[src/rtl/reg_spill_fill.sv]
// Register-file spill/fill sequencer: moves all 2**D registers to or from data
// memory one per cycle, starting at a latched base address.
module reg_spill_fill #(
  parameter int W = 8,
  parameter int D = 2,
  parameter int A = 8
) (
  input  logic         Clk,
  input  logic         Reset_n,
  input  logic         Start,
  input  logic         Dir,
  input  logic [A-1:0] BaseAddr,
  input  logic         Stall,
  output logic         Busy,
  output logic         Done,
  output logic [D-1:0] RfRaddr,
  input  logic [W-1:0] RfRdata,
  output logic         RfWriteEn,
  output logic [D-1:0] RfWaddr,
  output logic [W-1:0] RfWdata,
  output logic [A-1:0] MemAddr,
  output logic         MemWriteEn,
  output logic [W-1:0] MemWdata,
  input  logic [W-1:0] MemRdata
);

  localparam int N = 2 ** D;

  typedef enum logic [1:0] {
    IDLE  = 2'd0,
    SPILL = 2'd1,
    FILL  = 2'd2,
    DONE  = 2'd3
  } state_t;

  state_t       state, state_nxt;
  logic [D-1:0] idx, idx_nxt;
  logic [A-1:0] base, base_nxt;
  logic [A-1:0] mem_addr;
  logic         last;

  assign mem_addr = base + A'(idx);
  assign last     = (idx == D'(N - 1));

  always_ff @(posedge Clk) begin
    if (!Reset_n) begin
      state <= IDLE;
      idx   <= '0;
      base  <= '0;
    end else begin
      state <= state_nxt;
      idx   <= idx_nxt;
      base  <= base_nxt;
    end
  end

  // Write enables are also gated by Reset_n so a reset aborts without a final write.
  always_comb begin
    state_nxt  = state;
    idx_nxt    = idx;
    base_nxt   = base;
    Busy       = 1'b0;
    Done       = 1'b0;
    RfRaddr    = '0;
    RfWriteEn  = 1'b0;
    RfWaddr    = '0;
    RfWdata    = '0;
    MemAddr    = '0;
    MemWriteEn = 1'b0;
    MemWdata   = '0;
    case (state)
      IDLE: begin
        if (Start) begin
          base_nxt  = BaseAddr;
          idx_nxt   = '0;
          state_nxt = Dir ? FILL : SPILL;
        end
      end
      SPILL: begin
        Busy       = 1'b1;
        RfRaddr    = idx;
        MemAddr    = mem_addr;
        MemWdata   = RfRdata;
        MemWriteEn = !Stall && Reset_n;
        if (!Stall) begin
          idx_nxt = idx + D'(1);
          if (last) state_nxt = DONE;
        end
      end
      FILL: begin
        Busy      = 1'b1;
        MemAddr   = mem_addr;
        RfWaddr   = idx;
        RfWdata   = MemRdata;
        RfWriteEn = !Stall && Reset_n;
        if (!Stall) begin
          idx_nxt = idx + D'(1);
          if (last) state_nxt = DONE;
        end
      end
      DONE: begin
        Done      = 1'b1;
        state_nxt = IDLE;
      end
      default: state_nxt = IDLE;
    endcase
  end

endmodule

[config.mk]
export PLATFORM = asap7
export DESIGN_NAME = reg_spill_fill
export DESIGN_NICKNAME = d
export VERILOG_FILES = /design/src/rtl/reg_spill_fill.sv
export SDC_FILE = /design/constraint.sdc
export NUM_CORES = 1
export LEC_CHECK = 0
export CORE_AREA = 2 2 7.9 8.1
export CORNER = TC
export CTS_CLUSTER_SIZE = 14
export DETAILED_ROUTE_END_ITERATION = 10
export DIE_AREA = 0 0 9.9 10.1
export DONT_BUFFER_PORTS = 1
export MAX_ROUTING_LAYER = M5
export PLACE_DENSITY = 0.61
export SYNTH_ARGS = -nofsm -noshare
export SYNTH_HDL_FRONTEND = slang
export SYNTH_SLANG_ARGS = --single-unit
[constraint.sdc]
# times in ps, capacitances in fF
create_clock -name Clk -period 1079 [get_ports Clk]
set_clock_uncertainty 5 [all_clocks]
set_input_delay 269.75 -clock Clk [delete_from_list [all_inputs] [get_ports Clk]]
set_output_delay 269.75 -clock Clk [all_outputs]
set_load 2 [all_outputs]
==> results of run 1 <==
==> state kept, by name, summed over array words and instances (netlist names) <==
name and flops:
base 8, idx 2, state 2
==> logic make-up after synthesis <==
kind of cell               synth area share, %
buffers and inverters                     9.34
xor gates and xnor gates                  4.84
AOI/OAI and AO/OA                         19.3
and+or+nand+nor                           38.6
DFF                                       26.4
adders and majority gates                 1.54
==> metal layers <==
metal  global-route usage, %  vias to the layer above
M7                         -                        -
M6                         -                        0
M5                      3.59                        0
M4                      4.38                       29
M3                      5.88                       84
M2                      6.91                      495
M1                         -                      369
==> through the flow <==
step                power, mW  utilization, %  hold slack, ps  cells
floorplan              0.0264               -            80.1    112
global placement       0.0259            39.2            83.1    146
detailed placement     0.0260            39.2            82.8    146
CTS                    0.0325            39.8            83.1    149
global route           0.0334            39.8            85.5    149
finish                 0.0323            39.8            82.7    149
==> layout by cell type (no fill, tap or decap) <==
cell type / n
AND2x2: 9
AND2x4: 1
AND3x1: 24
AO21x1: 4
AO221x1: 1
AO22x1: 1
AOI221x1: 1
BUFx2: 3
DFFHQNx1: 12
FAx1: 1
INVx1: 6
NAND2x1: 10
NAND2x2: 1
NOR2x1: 6
OA211x2: 9
OA21x2: 1
OAI21x1: 5
OR2x2: 2
OR3x1: 3
OR4x1: 1
XNOR2x2: 1
XOR2x2: 3
==> synthesized netlist by cell type <==
cell type  count  area share (%)
AND3x1        24              16
DFFHQNx1      12              26
NAND2x1       10             6.6
AND2x2         9             5.9
OA211x2        9             7.9
INVx1          6             2.0
NOR2x1         6             4.0
BUFx2          5             2.7
OAI21x1        5             4.4
AO21x1         4             2.6
BUFx6f         3             3.3
OR3x1          3             2.0
XOR2x2         3             3.6
BUFx3          2             1.3
OR2x2          2             1.3
AND2x4         1             1.1
AO221x1        1             1.1
AO22x1         1            0.99
AOI221x1       1             1.5
FAx1           1             1.5
NAND2x2        1             1.1
OA21x2         1            0.77
OR4x1          1            0.77
XNOR2x2        1             1.2
==> cell type report <==
cell class	count	area, um2
fillers	205	20.8
multi-input cells	84	8.53
flip-flops and latches	12	3.50
well taps	44	1.28
inverters	6	0.262
clock buffers	3	0.219
==> worst max-delay path: stages, from the launching register on <==
cell and delay, ps:
DFFHQNx1 83, OR2x2 37, FAx1 30, INVx1 25
OR4x1 60, XOR2x2 43, AND2x2 23
==> path summary, 6_finish.rpt <==
kind | startpoint | endpoint | slack [ps] | depth (start not counted)
max reg2reg | state[1]$_SDFFE_PN0P_ | idx[1]$_SDFFE_PN0P_ | 795 | 4
min | base[6]$_SDFFE_PN0P_ | base[6]$_SDFFE_PN0P_ | 83 | 2
max | idx[0]$_SDFFE_PN0P_ | MemAddr[5] | 463 | 6
min reg2reg | base[6]$_SDFFE_PN0P_ | base[6]$_SDFFE_PN0P_ | 83 | 2
==> power groups by stage <==
stage / Combinational, mW / Sequential (mW) / Clock (mW)
detailed placement: 0.00888 / 0.0172 / 0
global route: 0.00930 / 0.0168 / 0.00733
floorplan: 0.0102 / 0.0162 / 0
finish: 0.00880 / 0.0167 / 0.00679
global placement: 0.00879 / 0.0171 / 0
CTS: 0.00892 / 0.0167 / 0.00693
==> flow_summary.toml, run 1 <==
[run_status]
status = "finished clean"

[floorplanning]
rows = 22
die_area_um2 = 100
core_um2 = 34.6
die_w_um = 9.90
start_util_pct = 38.3
io-pin-count = 61
dieHeight_um = 10.1

[timing]
maxSlewViolCount = 0
finalSetupTns_ps = 0
fin_crit_sh_pct = 57.1
relSlewSlack_pct = 61.9
setup_viol = 0
tightestPinTransition_ps = 122
fmax_mhz = 1620
timing.final.ws_setup_ps = 463
rsz0062_at_grt = "no"
period_minus_slack_ps = 616
finalHoldViolations = 0

[detailed_routing]
wl_m3_um = 126
dr_wl_m4_um = 70
vias_per_cell = 6.56
dr.pass1.iters = 3
wl_per_cell_um = 2.33
wl_m2_um = 110
antenna_left = 0
wl_um = 347
drt_iter0_drc = 27
drcViolationCount = 0
top_layer = "M5"
num_vias = 977

[placement]
portBuffers = 0
dp_hpwl_um = 291
dpl-instance-area_um2 = 13.6
routabilityCongestion = 0.636
dp_slack_ps = 478

[global_routing]
grt_pass1_vias = 957
grt_pass1_wl_um = 501
grt_max_degree = 17
gr-total-overflow = 0
grt_usage_pct = 5.30

[finish]
drive_gt1_share_pct = 28.6
postLayoutCellArea_um2 = 13.8
nNetsFinal = 137
area_growth_syn_to_layout_pct = 3.95
antennaDiodeCount = 0

[synthesis]
synthesis.nets = 142
syn_area_um2 = 13.3
netlist_instances = 112
synth_warnings = 1
syn_avg_cell_area_um2 = 0.118
yosysSeqAreaShare_pct = 26.4
synth_cell_type_count = 24
ys_ff_latch = 12

[power]
comb_power_share_pct = 27.3
seqPwrFrac_pct = 51.7
leakage_nw = 10.6
peakVddDrop_v = 0.00106
swShare_pct = 32.4
clkPwrFrac_pct = 21.0
p_sw_mw = 0.0104
p_int_mw = 0.0218
p_per_area_nw_per_um2 = 2340

[setup_path]
critPathMaxFanout = 8
worstPathRequired_ps = 804
start_kind = "register"
path_class = "reg2out"
end_kind = "primary output"
cp_data_arrival_time_ps = 341

[clocking]
ctsHoldBuffers = 0
cts_resized = 0
clkSinkCount = 12
clock_latency_ps = 40
root_buffer = "BUFx2"
cts_max_level = 1
postCtsSetupBuffers = 0
clk_pin_slew_ps = 20
cts_inserted_buffers = 3
clockBufferDepth = 2
cts_tree = "built"

[run]
cap_viol_max_count = 0

[worst_hold_path]
hold_path.class = "reg2reg"
Note: power is estimated with default switching activity, not from simulation.
==> run 2, diff against run 1 <==
--- a/config.mk
+++ b/config.mk
@@ -12,7 +12,7 @@
 export DIE_AREA = 0 0 9.9 10.1
 export DONT_BUFFER_PORTS = 1
 export MAX_ROUTING_LAYER = M5
-export PLACE_DENSITY = 0.61
+export PLACE_DENSITY = 0.63
 export SYNTH_ARGS = -nofsm -noshare
 export SYNTH_HDL_FRONTEND = slang
 export SYNTH_SLANG_ARGS = --single-unit
==> constraint.sdc (replaced) <==
# times in ps, capacitances in fF
create_clock -name Clk -period 560 [get_ports Clk]
set_clock_uncertainty 5 [all_clocks]
set_input_delay 140 -clock Clk [delete_from_list [all_inputs] [get_ports Clk]]
set_output_delay 140 -clock Clk [all_outputs]
set_load 2 [all_outputs]
==> run 2 against run 1 <==
Clock-buffer cell count stayed put; non-clock buffer count is the same; critical path depth stayed put; core utilization stayed put; combinational power increased by 92%; setup slack worse by 390 ps; sequential share of layout area is the same.
==> flow_summary.toml, run 2 (synthesis gave the netlist of run 1 again) <==
[timing]
finalSetupTns_ps = 0
fmax_mhz = 2070
maxSlewViolCount = 0
fin_crit_sh_pct = 86.2
setup_viol = 0
rsz0062_at_grt = "no"
tightestPinTransition_ps = 117
relSlewSlack_pct = 63.4
period_minus_slack_ps = 483
timing.final.ws_setup_ps = 77.1
whs_ps = 82.6
finalHoldViolations = 0

[floorplanning]
rows = 22
io-pin-count = 61
die_area_um2 = 100
dieHeight_um = 10.1
core_um2 = 34.6
die_w_um = 9.90
start_util_pct = 38.3

[setup_path]
path_class = "reg2out"
crit_family = "simple AND/OR/NAND/NOR gates"
start_kind = "register"
cp_num_buf_inv = 1
slowest_delay_ps = 82
worstPathRequired_ps = 415
cp_data_arrival_time_ps = 338
critPathMaxFanout = 8
slowest_stage = "DFFHQNx1"
end_kind = "primary output"
worstPathCellList = "OR2x2, FAx1, INVx1, OR4x1, XOR2x2, AND2x2"

[global_routing]
grt_max_degree = 17
grt_usage_pct = 5.31
grt_pass1_wl_um = 499
grt_pass1_vias = 941
gr-total-overflow = 0

[power]
comb_power_share_pct = 27.3
swShare_pct = 32.3
p_sw_mw = 0.0201
p_per_area_nw_per_um2 = 4500
leakage_nw = 10.6
clkPwrFrac_pct = 21.0
p_int_mw = 0.0420
total_power_mw = 0.0621
seqPwrFrac_pct = 51.7
peakVddDrop_v = 0.00273

[detailed_routing]
wl_per_cell_um = 2.33
drt_iter0_drc = 25
antenna_left = 0
vias_per_cell = 6.53
dr.pass1.iters = 3
wl_um = 347
num_vias = 973
drcViolationCount = 0

[run]
cap_viol_max_count = 0

[finish]
num-fill-cells = 188
largest_reg_flops = 8
final_util_pct = 39.8
regMostFlops = "base"
final_cells = 149
multi_input_area_um2 = 8.53
nNetsFinal = 137
postLayoutCellArea_um2 = 13.8
drive_gt1_share_pct = 28.6
area_growth_syn_to_layout_pct = 3.95
seqCellArea_um2 = 3.50
final_common_cell = "AND3x1"
final_cell_mix = "AND3x1 (24), DFFHQNx1 (12), NAND2x1 (10)"
top_regs = "base x8, idx x2, state x2"
antennaDiodeCount = 0

[clocking]
postCtsSetupBuffers = 0
clkSinkCount = 12
root_buffer = "BUFx2"
clockBufferDepth = 2
cts_inserted_buffers = 3
ctsHoldBuffers = 0
cts_max_level = 1
clk_pin_slew_ps = 20
cts_resized = 0
cts_tree = "built"
clock_latency_ps = 40

[placement]
dpl-instance-area_um2 = 13.6
routabilityCongestion = 0.612
dp_slack_ps = 123
dp_hpwl_um = 292
dp.cells = 146
portBuffers = 0

[run_status]
status = "finished clean"

[worst_hold_path]
hold_path.class = "reg2reg"
run 2: cell counts in the layout (fill, tap and decap cells not counted):
Identical to the previous run, type by type.
run 2: routing by layer:
metal | global-route usage [%] | vias to the layer above | wire length, um
M3 | 6.44 | 96 | 130
M2 | 6.49 | 477 | 101
M5 | 3.30 | 0 | 41
M7 | - | - | 0
M1 | - | 369 | -
M6 | - | 0 | 0
M4 | 4.42 | 31 | 74
run 2: worst paths after layout:
check	end	start	depth (start not counted)	slack (ps)
setup / recovery	MemAddr[5]	idx[0]$_SDFFE_PN0P_	6	77
hold / removal	base[6]$_SDFFE_PN0P_	base[6]$_SDFFE_PN0P_	2	83
setup reg to reg	idx[1]$_SDFFE_PN0P_	state[1]$_SDFFE_PN0P_	4	277
hold reg to reg	base[6]$_SDFFE_PN0P_	base[6]$_SDFFE_PN0P_	2	83
run 2: worst register-to-register path, stage by stage, from the launching register on:
cell and delay (ps):
DFFHQNx1 102, INVx1 70, NAND2x1 46, AO21x1 27, AND3x1 24
run 2: layout make-up:
class,instances,area share [%]
Tap cell,44,9.30
Multi-Input combinational cell,84,61.8
Inverter,6,1.90
Sequential cell,12,25.4
Clock buffer,3,1.59
run 2: power by group through the flow:
stage | clock network (mW) | registers, mW | logic, mW
finish | 0.0131 | 0.0321 | 0.0169
global route | 0.0142 | 0.0324 | 0.0178
CTS | 0.0134 | 0.0321 | 0.0171
detailed placement | 0 | 0.0330 | 0.0170
global placement | 0 | 0.0330 | 0.0169
floorplan | 0 | 0.0311 | 0.0197
==> run 3, diff against run 2 <==
==> config.mk (replaced) <==
export PLATFORM = asap7
export DESIGN_NAME = reg_spill_fill
export DESIGN_NICKNAME = d
export VERILOG_FILES = /design/src/rtl/reg_spill_fill.sv
export SDC_FILE = /design/constraint.sdc
export NUM_CORES = 1
export LEC_CHECK = 0
export CORE_AREA = 2 2 8.2 7.8
export CORNER = TC
export CTS_CLUSTER_SIZE = 14
export DETAILED_ROUTE_END_ITERATION = 10
export DIE_AREA = 0 0 10.2 9.8
export DONT_BUFFER_PORTS = 1
export MAX_ROUTING_LAYER = M5
export PLACE_DENSITY = 0.64
export SYNTH_ARGS = -nofsm -noshare
export SYNTH_HDL_FRONTEND = slang
export SYNTH_SLANG_ARGS = --single-unit
export TNS_END_PERCENT = 100
==> run 3 against run 2 <==
Maximum frequency is 0.40% lower; sequential power is essentially flat; clock power hardly changed; critical endpoint unchanged; highest routed layer unchanged.
==> flow_summary.toml, run 3 (synthesis gave the netlist of run 1 again) <==
[run_status]
status = "finished clean"

[floorplanning]
io-pin-count = 61
core_um2 = 33.0
dieHeight_um = 9.80
rows = 20
start_util_pct = 40.3
die_area_um2 = 100
die_w_um = 10.2

[global_routing]
grt_usage_pct = 5.41
gr-total-overflow = 0
grt_pass1_wl_um = 513
grt_pass1_vias = 924
grt_max_degree = 17

[power]
leakage_nw = 10.6
p_int_mw = 0.0420
p_per_area_nw_per_um2 = 4550
p_sw_mw = 0.0201
comb_power_share_pct = 27.4
seqPwrFrac_pct = 51.5
clkPwrFrac_pct = 21.1
swShare_pct = 32.4
peakVddDrop_v = 0.000720

[setup_path]
path_class = "reg2out"
critPathMaxFanout = 8
slowest_delay_ps = 82
cp_data_arrival_time_ps = 340
start_kind = "register"
slowest_stage = "DFFHQNx1"
worstPathRequired_ps = 415
end_kind = "primary output"
worstPathCellList = "OR2x2, FAx1, INVx1, OR4x1, XOR2x2, AND2x2"

[detailed_routing]
num_vias = 983
wl_per_cell_um = 2.38
vias_per_cell = 6.78
dr.pass1.iters = 3
antenna_left = 0
wl_um = 345
drcViolationCount = 0
drt_iter0_drc = 19

[placement]
dp_hpwl_um = 294
portBuffers = 0
dpl-instance-area_um2 = 13.5
routabilityCongestion = 0.519

[clocking]
postCtsSetupBuffers = 0
ctsHoldBuffers = 0
clkSinkCount = 12
cts_max_level = 1
cts_resized = 0
clock_latency_ps = 40
root_buffer = "BUFx2"
clockBufferDepth = 2
cts_tree = "built"
clk_pin_slew_ps = 21
cts_inserted_buffers = 3

[finish]
drive_gt1_share_pct = 28.6
regMostFlops = "base"
area_growth_syn_to_layout_pct = 3.08
postLayoutCellArea_um2 = 13.7
final_util_pct = 41.5
multi_input_area_um2 = 8.53
final_cell_mix = "AND3x1 (24), DFFHQNx1 (12), NAND2x1 (10)"
final_common_cell = "AND3x1"
antennaDiodeCount = 0
nNetsFinal = 137
largest_reg_flops = 8
seqCellArea_um2 = 3.50
top_regs = "base x8, idx x2, state x2"
num-fill-cells = 181

[timing]
maxSlewViolCount = 0
fin_crit_sh_pct = 86.6
finalSetupTns_ps = 0
tightestPinTransition_ps = 116
finalHoldViolations = 0
fmax_mhz = 2060
rsz0062_at_grt = "no"
setup_viol = 0
period_minus_slack_ps = 485
relSlewSlack_pct = 63.9

[run]
cap_viol_max_count = 0

[worst_hold_path]
hold_path.class = "reg2reg"
[run 3: final cells by class]
| type | instances | area share (%) |
|---|---|---|
| Inverter | 6 | 1.92 |
| Tap cell | 40 | 8.53 |
| Sequential cell | 12 | 25.6 |
| Clock buffer | 3 | 1.60 |
| Multi-Input combinational cell | 84 | 62.4 |
[run 3: critical path: cells and delay by family (launching register included)]
family	cells	cell delay (ps)
flops	1	82
buf+inv	1	25
fa+ha+maj	1	28
xor+xnor	1	43
simple gates	3	120
[run 3: metrics by stage]
stage	total power [mW]	instances	hold WS, ps	setup WS, ps
final	0.0622	145	83.4	75.1
after detailed placement	0.0502	142	83.9	121
after CTS	0.0628	145	83.6	73.4
after global routing	0.0647	145	86.3	62.9
after floorplan	0.0508	112	80.1	140
after global placement	0.0500	142	82.8	126
[run 3: per-layer routing]
metal | track usage, % | wire (um)
M2 | 5.64 | 88
M4 | 3.03 | 42
M6 | - | 0
M7 | - | 0
M5 | 4.16 | 65
M3 | 7.88 | 148
[run 3: final timing paths]
path / end / depth (start not counted) / start / slack [ps]
min: base[6]$_SDFFE_PN0P_ / 2 / base[6]$_SDFFE_PN0P_ / 83
max: MemAddr[5] / 6 / idx[0]$_SDFFE_PN0P_ / 75
min reg2reg: base[6]$_SDFFE_PN0P_ / 2 / base[6]$_SDFFE_PN0P_ / 83
max reg2reg: idx[1]$_SDFFE_PN0P_ / 4 / state[1]$_SDFFE_PN0P_ / 279
[run 3: power groups by stage]
stage | combinational, mW | clock (mW) | sequential, mW
final | 0.0170 | 0.0131 | 0.0320
after detailed placement | 0.0172 | 0 | 0.0330
after floorplan | 0.0197 | 0 | 0.0311
after CTS | 0.0173 | 0.0135 | 0.0320
after global routing | 0.0180 | 0.0145 | 0.0322
after global placement | 0.0171 | 0 | 0.0329
